File: src/rtl/add_serial_pkg.sv
// Shared types and defaults for the serial-adder scheduler: state encoding and
// the adder width and cycle count it is built around.
package add_serial_pkg;

  localparam int W_DEF          = 8;
  localparam int ADD_CYCLES_DEF = 8;

  typedef enum logic [2:0] {
    S_IDLE,
    S_LOAD,
    S_RUN,
    S_CAPT,
    S_RESP
  } sched_state_t;

  // The counter must hold 0..n-1; n=1 still needs one bit.
  function automatic int cnt_width(input int n);
    return (n > 1) ? $clog2(n) : 1;
  endfunction

endpackage

File: src/rtl/rr_arbiter.sv
// Combinational round-robin arbiter: scans req starting at ptr, wrapping modulo
// NREQ. It returns a one-hot grant and the matching index, or nothing when en is low.
module rr_arbiter #(
  parameter int NREQ = 4,
  parameter int IDW  = $clog2(NREQ)
) (
  input  logic [NREQ-1:0] req,
  input  logic [IDW-1:0]  ptr,
  input  logic            en,
  output logic [NREQ-1:0] gnt,
  output logic [IDW-1:0]  gnt_id
);

  logic found;
  int   idx;

  always_comb begin
    gnt    = '0;
    gnt_id = '0;
    found  = 1'b0;
    idx    = 0;
    for (int k = 0; k < NREQ; k++) begin
      idx = int'(ptr) + k;
      if (idx >= NREQ) idx = idx - NREQ;
      if (en && !found && req[idx]) begin
        found    = 1'b1;
        gnt[idx] = 1'b1;
        gnt_id   = IDW'(idx);
      end
    end
  end

endmodule

File: src/rtl/add_serial_sched.sv
// Round-robin scheduler that shares one serial adder among NREQ requesters.
// Optional self-check: define ADD_SERIAL_SCHED_CHECK_EN to add the shadow sum and the chk_err port.
module add_serial_sched
  import add_serial_pkg::*;
#(
  parameter int NREQ       = 4,
  parameter int W          = W_DEF,
  parameter int ADD_CYCLES = ADD_CYCLES_DEF,
  parameter int IDW        = $clog2(NREQ)
) (
  input  logic              clk,
  input  logic              rst,
  input  logic [NREQ-1:0]   req_valid,
  input  logic [NREQ*W-1:0] req_a,
  input  logic [NREQ*W-1:0] req_b,
  output logic [NREQ-1:0]   req_ready,
  output logic              rsp_valid,
  input  logic              rsp_ready,
  output logic [IDW-1:0]    rsp_id,
  output logic [W-1:0]      rsp_sum,
  output logic              add_en,
  output logic [W-1:0]      add_a,
  output logic [W-1:0]      add_b,
  output logic              add_clr,
  input  logic [W-1:0]      add_out,
`ifdef ADD_SERIAL_SCHED_CHECK_EN
  output logic              chk_err,
`endif
  output logic              busy
);

  localparam int                CNT_W    = cnt_width(ADD_CYCLES);
  localparam logic [CNT_W-1:0]  CNT_LAST = CNT_W'(ADD_CYCLES - 1);
  localparam logic [IDW-1:0]    ID_LAST  = IDW'(NREQ - 1);

  sched_state_t     state_q, state_d;
  logic [IDW-1:0]   rr_ptr_q, rr_ptr_d;
  logic [CNT_W-1:0] cnt_q, cnt_d;
  logic [W-1:0]     add_a_q, add_a_d, add_b_q, add_b_d;
  logic [W-1:0]     rsp_sum_q, rsp_sum_d;
  logic [IDW-1:0]   rsp_id_q, rsp_id_d;
  logic [NREQ-1:0]  gnt;
  logic [IDW-1:0]   gnt_id;
  logic             arb_en;

  assign arb_en = (state_q == S_IDLE);

  rr_arbiter #(.NREQ(NREQ), .IDW(IDW)) u_arb (
    .req    (req_valid),
    .ptr    (rr_ptr_q),
    .en     (arb_en),
    .gnt    (gnt),
    .gnt_id (gnt_id)
  );

  always_comb begin
    state_d   = state_q;
    rr_ptr_d  = rr_ptr_q;
    cnt_d     = cnt_q;
    add_a_d   = add_a_q;
    add_b_d   = add_b_q;
    rsp_sum_d = rsp_sum_q;
    rsp_id_d  = rsp_id_q;
    case (state_q)
      S_IDLE: if (|gnt) begin
        add_a_d  = req_a[int'(gnt_id)*W +: W];
        add_b_d  = req_b[int'(gnt_id)*W +: W];
        rsp_id_d = gnt_id;
        rr_ptr_d = (gnt_id == ID_LAST) ? '0 : gnt_id + IDW'(1);
        state_d  = S_LOAD;
      end
      S_LOAD: begin
        cnt_d   = '0;
        state_d = S_RUN;
      end
      S_RUN: begin
        cnt_d = cnt_q + CNT_W'(1);
        if (cnt_q == CNT_LAST) state_d = S_CAPT;
      end
      S_CAPT: begin
        rsp_sum_d = add_out;
        state_d   = S_RESP;
      end
      S_RESP: if (rsp_ready) state_d = S_IDLE;
      default: state_d = S_IDLE;
    endcase
  end

  always_ff @(posedge clk) begin
    if (rst) begin
      state_q   <= S_IDLE;
      rr_ptr_q  <= '0;
      cnt_q     <= '0;
      add_a_q   <= '0;
      add_b_q   <= '0;
      rsp_sum_q <= '0;
      rsp_id_q  <= '0;
    end else begin
      state_q   <= state_d;
      rr_ptr_q  <= rr_ptr_d;
      cnt_q     <= cnt_d;
      add_a_q   <= add_a_d;
      add_b_q   <= add_b_d;
      rsp_sum_q <= rsp_sum_d;
      rsp_id_q  <= rsp_id_d;
    end
  end

  // Clearing in S_CAPT parks the adder in IDLE while the response waits.
  assign req_ready = gnt;
  assign rsp_valid = (state_q == S_RESP);
  assign rsp_id    = rsp_id_q;
  assign rsp_sum   = rsp_sum_q;
  assign add_en    = (state_q == S_LOAD);
  assign add_a     = add_a_q;
  assign add_b     = add_b_q;
  assign add_clr   = rst | (state_q == S_CAPT);
  assign busy      = (state_q != S_IDLE);

`ifdef ADD_SERIAL_SCHED_CHECK_EN
  logic [W-1:0] shadow_q;
  logic         chk_err_q;

  function automatic logic [W-1:0] sum_mod(input logic [W-1:0] a, input logic [W-1:0] b);
    return a + b;
  endfunction

  always_ff @(posedge clk) begin
    if (rst) begin
      shadow_q  <= '0;
      chk_err_q <= 1'b0;
    end else begin
      if (state_q == S_LOAD) shadow_q <= sum_mod(add_a_q, add_b_q);
      if (state_q == S_CAPT && add_out != shadow_q) chk_err_q <= 1'b1;
    end
  end

  assign chk_err = chk_err_q;
`endif

endmodule
File: config.mk
export PLATFORM = asap7
export DESIGN_NAME = add_serial_sched
export DESIGN_NICKNAME = d
export VERILOG_FILES = /design/src/rtl/add_serial_pkg.sv /design/src/rtl/rr_arbiter.sv /design/src/rtl/add_serial_sched.sv
export SDC_FILE = /design/constraint.sdc
export NUM_CORES = 1
export LEC_CHECK = 0
export BUFFER_PORTS_ARGS = -buffer_cell BUFx4_ASAP7_75t_R
export CORE_ASPECT_RATIO = 1.2
export CORE_UTILIZATION = 51
export CORNER = BC
export DETAILED_ROUTE_END_ITERATION = 12
export PLACE_DENSITY_LB_ADDON = 0.15
export SLEW_MARGIN = 20
export SYNTH_ARGS = -nofsm -noshare
export SYNTH_HDL_FRONTEND = slang
export SYNTH_SLANG_ARGS = --single-unit
File: constraint.sdc
# times in ps, capacitances in fF
create_clock -name clk -period 500 [get_ports clk]
set_input_delay 150 -clock clk [delete_from_list [all_inputs] [get_ports clk]]
set_output_delay 150 -clock clk [all_outputs]
set_load 2 [all_outputs]
[Yosys cells after proc, flatten, opt, wreduce, memory -nomap -nowiden]
Index checks and enable logic that the tools add are counted.
Word-level totals
  flip-flop bits (word level): 34
  output and inout bits: 34
Operators by class
  add/sub/neg operators: 9
  order comparisons: 12
  eq/ne operators: 9
  shifts and indexed selects: 2
  muxes and demuxes: 41
  bitwise operators: 4
  reductions and logical operators: 20
Operators by type and width (number)
  32-bit by 1-bit greater-or-equal comparator with 1-bit output, second input constant: 4
  32-bit by 4-bit < comparator with 1-bit output, second input constant: 4
  32-bit 2-to-1 mux: 4
  32-bit by 4-bit greater-or-equal comparator with 1-bit output, second input constant: 3
  32-bit by 4-bit subtractor with 32-bit output, second input constant: 3
  32-bit by 6-bit indexed part select with 8-bit output: 2
  4-bit 2-to-1 mux: 4
  1-bit 2-to-1 mux: 15
  3-bit one-hot mux with 5 select lines: 1
  4-bit OR: 3
  1-bit logical AND: 11
  2-bit 2-to-1 mux: 5
  3-bit 2-to-1 mux: 3
  1-bit binary-select mux with 2-bit select: 4
  1-bit demux with 2-bit select: 4
  2-bit by 2-bit adder with 3-bit output, second input constant: 2
  3-bit by 2-bit == test with 1-bit output, second input constant: 2
  3-bit == test, second input constant: 2
  3-bit one-hot mux with 2 select lines: 1
  2-bit inequality test, second input constant: 2
  4-bit OR reduction: 1
  2-bit by 3-bit subtractor with 4-bit output, second input constant: 1
  2-bit by 1-bit adder with 3-bit output, second input constant: 1
  3-bit by 1-bit adder with 3-bit output, second input constant: 1
  other kinds (12): 14

[Depth between registers and ports, before layout]
Gate-level depths: netlist of run 1.
  depth in word-level cells: 22
  mapped depth: 11
  mapped depth without buffers: 8

[Modules after synthesis]
A second synthesis of run 1 with hierarchy kept.
Second synthesis, totals
  cell total of the unflattened synthesis: 343
  area, all modules: 38.345 um^2
By module, submodules not included
  add_serial_sched: instances 1, cells each 280, area an instance 31.784 um^2
  rr_arbiter: instances 1, cells each 63, area an instance 6.561 um^2

[Worst setup path after synthesis of run 1]
Ideal clock, no wire load.
  kind: input to output
  from: in req_valid[0]
  to: out req_ready[2]
  arrival time: 324.1 ps
  slack: 25.9 ps
  stages: 7
  path buffers: 1
  path through: AND2x2 AO211x2 AND5x2 AO211x2 OAI21x1 BUFx2 AND2x2
Between the ends
  word-level cells in the longest chain between the ends: 17
  elaborated cells between the ends (all ways): 32
  classes of those cells: mux (19); bitwise (3); reduce/logical (10)
RTL lines
  start, declared: line add_serial_sched.sv:13  | input logic [NREQ-1:0] req_valid,
  1-bit binary-select mux with 2-bit select: line rr_arbiter.sv:25  | if (en && !found && req[idx]) begin
  1-bit 2-to-1 mux (implied by the code) (2 in a row): line rr_arbiter.sv:25
  1-bit logical AND: line rr_arbiter.sv:25
  1-bit 2-to-1 mux: line rr_arbiter.sv:25
  1-bit logical NOT: line rr_arbiter.sv:25
  1-bit logical AND (2 in a row): line rr_arbiter.sv:25
  1-bit 2-to-1 mux: line rr_arbiter.sv:25
  1-bit logical NOT: line rr_arbiter.sv:25
  1-bit logical AND (2 in a row): line rr_arbiter.sv:25
  1-bit 2-to-1 mux: line rr_arbiter.sv:25
  1-bit logical NOT: line rr_arbiter.sv:25
  1-bit logical AND (2 in a row): line rr_arbiter.sv:25
  4-bit 2-to-1 mux (*): line rr_arbiter.sv:25
  end, declared: line add_serial_sched.sv:16  | output logic [NREQ-1:0] req_ready,
Mark *: on every way between the ends. The rest lies on a longest branch, timed or not. The select of a mux whose other input is x is not followed.

[Worst setup path in the final report of run 1]
Same ends and word-level chain as after synthesis.

==> out/metrics.cfg, run 1 <==
[min_path]
hold_path.class=flop to flop
min_from=add_a[7]$_SDFFE_PP0P_

[grt]
track_usage_pct=9.37
grt_pass1_wl_mm=1.42
grt_remaining_overflow=0
grt_pass1_vias=3199
grt_max_degree=32

[worst_setup_path]
crit_path_end_kind=output pin
crit_path_start_kind=input port
critical_path.startpoint=req_valid[0]
cp_data_required_time_ps=350
critPathKind=input port to output pin
cp_max_fo=14
r2r-start=rr_ptr_q[0]$_SDFFE_PP0P_
worstPathArrival_ps=332

[cts]
insertion_delay_ps=39
clock_path_buffers=2
postCtsResizedCells=0
cts-root-buf=BUFx2
cts_hold_buf=0
cts_setup_buffers=0
clk_pin_slew_ps=24
h-tree-depth=2
clock_sinks=34
numCtsBuffers=5
cts_tree=done

[die]
die_h_um=11.6
row_count=35
die_w_um=9.99
start_util_pct=52.1
die-area_um2=116
core_region_area_um2=75.0
io_pins=113

[cells_and_area]
areaGrowthSynthToFinish_pct=33.5
drive_above_1_share_pct=45.8
regArea_um2=9.91
antennaDiodeCount=0
nNetsFinal=499
mostFrequentLayoutCell=BUFx4
multi_input_area_um2=24.7
stdcell_count=491
final.fill_count=403
final_cell_mix=112 x BUFx4, 49 x INVx1, 34 x DFFHQNx1

[flow_run]
max_cap_violations=0

[logic_synthesis]
ys_seq_area_share_pct=25.4
synth_seq_cells=34
synth_xor_area_share_pct=0.822
ys.flop_type=DFFHQNx1
yosysWarnings=1
yosys.area_share.simple_pct=25.1
syn_inst=321
synth_nets=400
synth-compound-area-share_pct=37.3
yosys.area_share.adder_pct=0
syn_area_per_cell_um2=0.122
synth_comb_area_leader=compound AO/OA/AOI/OAI gates
async_flop_share_pct=0
yosys.cell_types.count=32
syn-cell-area_um2=39.0

[timing]
fin_crit_sh_pct=96.3
tightest_slew_ps=111
finClkSkew_ps=3.74
maxSlewViolCount=0
tns_ps=0
finalWorstSetupSlack_ps=18.3
rsz0062_at_grt=false
hold_viol_final=0
finalCriticalPeriod_ps=482
slew_headroom_pct=65.2
setup_viol=0
max_freq_mhz=2080

[placement]
dpl_worst_slack_ps=18.4
gp_congestion=0.536
dp_cells=483
dp_hpwl_um=701
portBuffers=112

[drt]
dr.first_iter.drc_count=29
vias_per_cell=6.69
route.vias.total=3283
dr_wl_m4_um=63
drc=0
wire_per_inst_um=1.79
m2_length_um=299
maxUsedRoutingLayer=M5
drt_pass1_iterations=2
wl_um=879
detail-route-antenna-nets=0
wl_m3_um=441

[power]
power.density_mw_per_mm2=19300
ir_drop_uv=5430
leakage_uw=0.0312

[status]
status=finished clean

[Yosys cell counts, drive strengths merged, types with 8 or more instances]
| cell | number | area [µm²] |
|---|---|---|
| INV | 50 | 2.20 |
| DFFHQN | 34 | 9.91 |
| NAND2 | 33 | 2.89 |
| AOI21 | 28 | 3.27 |
| BUF | 27 | 2.23 |
| OA211 | 22 | 2.57 |
| OR4 | 17 | 1.74 |
| OR3 | 15 | 1.31 |
| AO21 | 13 | 1.14 |
| AO211 | 12 | 2.80 |
| OA21 | 12 | 1.22 |
| AO32 | 10 | 1.17 |
| AND2 | 8 | 0.758 |
| NOR3 | 8 | 1.28 |
[metrics by stage]
| step | util [%] | total power (µW) | hold slack (ps) | cell area (µm²) |
|---|---|---|---|---|
| finish | 69.5 | 1000 | 45.6 | 52.1 |
| global route | 69.5 | 1040 | 46.6 | 52.1 |
| CTS | 69.5 | 1010 | 45.6 | 52.1 |
| detailed placement | 67.9 | 913 | 44.6 | 51.0 |
| global placement | 67.9 | 909 | 44.4 | 51.0 |
| floorplan | - | 813 | 43.6 | 39.0 |
[report_power, final]
part,switching (µW),internal [µW],total [µW],leakage (µW)
clock,37.0,58.2,95.3,0.000989
combinational,384,334,718,0.0247
sequential,31.2,160,191,0.00552
[layout make-up]
class | count | share of cell area [%]
repair buffers | 119 | 23.2
flip-flops and latches | 34 | 19.0
clock buffers | 8 | 2.21
inverters | 50 | 4.22
multi-input cells | 210 | 47.4
well taps | 70 | 3.92
[cells by family after synthesis]
family	Yosys count
AOI/OAI and AO/OA	110
and+or+nand+nor	98
buffers and inverters	77
DFF	34
xor gates and xnor gates	2
[registers in the layout, indices dropped and copies added, names as in the netlist]
name	count
add_b	8
cnt_q	3
add_a	8
rr_ptr_q	2
state_q	3
rsp_id	2
rsp_sum	8
[worst paths after layout]
check / slack, ps / depth (start not counted) / endpoint
setup reg to reg: 94 / 9 / add_b[4]$_SDFFE_PP0P_
setup / recovery: 18 / 8 / req_ready[2]
hold reg to reg: 46 / 2 / add_a[7]$_SDFFE_PP0P_
hold / removal: 46 / 2 / add_a[7]$_SDFFE_PP0P_
[layer usage]
metal	up-vias	track usage, %
M3	197	19.5
M6	0	0
M2	1666	18.6
M5	0	4.58
M7	-	0
M1	1335	-
M4	85	2.94
[worst max-delay path, cell delays in order]
cell and delay [ps]:
BUFx4 17, AND2x2 19, AO211x2 25, AND5x2 34, AO211x2 31, OAI21x1 17
AND2x2 18, BUFx4 19
Power figures use the tool's default switching activity.
==> inputs of run 2 (changes only) <==
==> constraint.sdc (replaced) <==
# times in ps, capacitances in fF
create_clock -name clk -period 500 [get_ports clk]
set_input_delay 50 -clock clk [delete_from_list [all_inputs] [get_ports clk]]
set_output_delay 50 -clock clk [all_outputs]
set_load 2 [all_outputs]
==> run 2 against run 1 <==
Against the previous run:
- clock power about the same
- fmax increased by 13%
- register-to-register slack about the same
- utilization decreased by 0.66 points
- sequential power about the same
- critical path depth decreased by 1
- design area decreased by 0.95%
- setup slack improved by 54 ps
- combinational power decreased by 1%
- clock-buffer cell count unchanged
- first-iteration DRC count increased to 2.6 times the previous value
- die area unchanged
==> out/metrics.cfg, run 2 (synthesized netlist as in run 1, its figures left out) <==
[status]
status=finished clean  ; unchanged

[cells_and_area]
stdcell_count=486  ; was 491
final.fill_count=437  ; was 403
drive_above_1_share_pct=45.2  ; was 45.8%
areaGrowthSynthToFinish_pct=32.2  ; was 33.5%
final_cell_mix=112 x BUFx4, 49 x INVx1, 34 x DFFHQNx1  ; unchanged
regArea_um2=9.91  ; unchanged
mostFrequentLayoutCell=BUFx4  ; unchanged
final_cell_area_um2=51.6  ; was 52.1 µm²
multi_input_area_um2=24.7  ; unchanged
antennaDiodeCount=0  ; unchanged
nNetsFinal=494  ; was 499

[timing]
finalCriticalPeriod_ps=427  ; was 482 ps
finalWorstSetupSlack_ps=72.7  ; was 18.3 ps
tns_ps=0  ; unchanged
hold_viol_final=0  ; unchanged
setup_viol=0  ; unchanged
fin_crit_sh_pct=85.5  ; was 96.3%
max_freq_mhz=2340  ; was 2080 MHz
rsz0062_at_grt=false  ; unchanged
finClkSkew_ps=3.64  ; was 3.74 ps
tightest_slew_ps=160  ; was 111 ps
slew_headroom_pct=49.9  ; was 65.2%
maxSlewViolCount=0  ; unchanged

[worst_setup_path]
worstPathArrival_ps=377  ; was 332 ps
crit_path_end_kind=output pin  ; unchanged
critPathKind=flop to output pin  ; was input port to output pin
critical_path.startpoint=rr_ptr_q[0]$_SDFFE_PP0P_  ; was req_valid[0]
cp_data_required_time_ps=450  ; was 350 ps
cp_max_fo=32  ; was 14
r2r-start=rr_ptr_q[0]$_SDFFE_PP0P_  ; unchanged
crit_path_start_kind=flop  ; was input port

[power]
p_comb_share_pct=71.2  ; was 71.5%
internal_power_uw=545  ; was 552 µW
clockPowerShare_pct=9.6  ; was 9.5%
switching_share_pct=45.3  ; was 45.0%
power_uw=996  ; was 1000 µW
leakage_uw=0.0307  ; was 0.0312 µW
seqPwrFrac_pct=19.2  ; was 19.0%
ir_drop_uv=6550  ; was 5430 µV
p_switching_uw=451  ; was 452 µW
power.density_mw_per_mm2=19300  ; about the same

[grt]
use_m2_pct=18.4  ; was 18.6%
grt_busiest_layer=M3  ; unchanged
grt_pass1_vias=3291  ; was 3,199
grt_max_degree=33  ; was 32
grt_use_m4_pct=3.47  ; was 2.94%
grt_pass1_wl_mm=1.46  ; was 1.42 mm
grt_remaining_overflow=0  ; unchanged
grtUsagem3_pct=19.8  ; was 19.5%
track_usage_pct=9.53  ; was 9.37%

[placement]
dp_hpwl_um=692  ; was 701 µm
dp_cells=478  ; was 483
gp_congestion=0.543  ; was 0.536
portBuffers=112  ; unchanged
dpl_worst_slack_ps=92.8  ; was 18.4 ps
dpl_cell_area_um2=50.5  ; was 51.0 µm²

[cts]
postCtsResizedCells=0  ; unchanged
cts-root-buf=BUFx2  ; unchanged
cts_tree=done  ; unchanged
cts_hold_buf=0  ; unchanged
numCtsBuffers=5  ; unchanged
clock_sinks=34  ; unchanged
cts_setup_buffers=0  ; unchanged
clk_pin_slew_ps=24  ; about the same
clock_path_buffers=2  ; unchanged
h-tree-depth=2  ; unchanged
insertion_delay_ps=39  ; about the same

[drt]
vias_per_cell=6.70  ; was 6.69
dr.first_iter.drc_count=75  ; was 29
wl_um=888  ; was 879 µm
drt_pass1_iterations=3  ; was 2
wire_per_inst_um=1.83  ; was 1.79 µm
detail-route-antenna-nets=0  ; unchanged
drc=0  ; unchanged
route.vias.total=3257  ; was 3,283

[die]
core_region_area_um2=75.0  ; unchanged
io_pins=113  ; unchanged
die_h_um=11.6  ; unchanged
row_count=35  ; unchanged
die_w_um=9.99  ; unchanged
start_util_pct=52.1  ; unchanged
die-area_um2=116  ; unchanged

[flow_run]
max_cap_violations=0  ; unchanged

[min_path]
min_from=rsp_ready  ; was add_a[7]$_SDFFE_PP0P_
hold_path.class=input port to flop  ; was flop to flop

-- run 2: cell types whose count changed in the layout (fill, tap and decap cells not counted) --
cell / previous run / this run
BUFx6f: 1 / 0
BUFx3: 6 / 2
-- run 2: final timing paths --
| path | to | slack (ps) | depth (start not counted) |
|---|---|---|---|
| min | state_q[2]$_SDFFE_PP0P_ | 32 | 3 |
| min reg2reg | add_b[1]$_SDFFE_PP0P_ | 46 | 2 |
| max | req_ready[3] | 73 | 7 |
| max reg2reg | add_b[6]$_SDFFE_PP0P_ | 95 | 8 |
-- run 2: layer usage --
layer	vias up	routed length [µm]
M1	1325	-
M2	1671	287
M3	178	444
M4	81	77
M5	2	78
M6	0	0
M7	-	0
-- run 2: power by group through the flow --
| stage | clock, µW | combinational, µW | sequential [µW] |
|---|---|---|---|
| 2_1_floorplan | 0 | 629 | 184 |
| 3_3_place_gp | 0 | 703 | 195 |
| 3_5_place_dp | 0 | 710 | 196 |
| 4_1_cts | 96.4 | 711 | 191 |
| 5_1_grt | 99.9 | 739 | 194 |
| 6_report | 95.6 | 709 | 191 |
-- run 2: critical path, stage by stage, from the launching register on --
cell      delay, ps
DFFHQNx1         69
INVx2            44
AO211x2          39
AO21x1           22
NOR3x1           38
OA21x2           66
AND2x2           32
BUFx4            19
-- run 2: per-stage QoR --
step                      hold WS, ps  utilization [%]
after floorplan                  43.6                -
after global placement           44.6             67.3
after detailed placement         45.3             67.3
after CTS                        31.6             68.8
after global routing             30.2             68.8
final                            32.4             68.8
-- run 2: layout make-up --
cell class	count	share of cell area, %
Multi-Input combinational cell	210	47.9
Timing Repair Buffer	114	22.5
Sequential cell	34	19.2
Inverter	50	4.27
Tap cell	70	3.95
Clock buffer	8	2.23
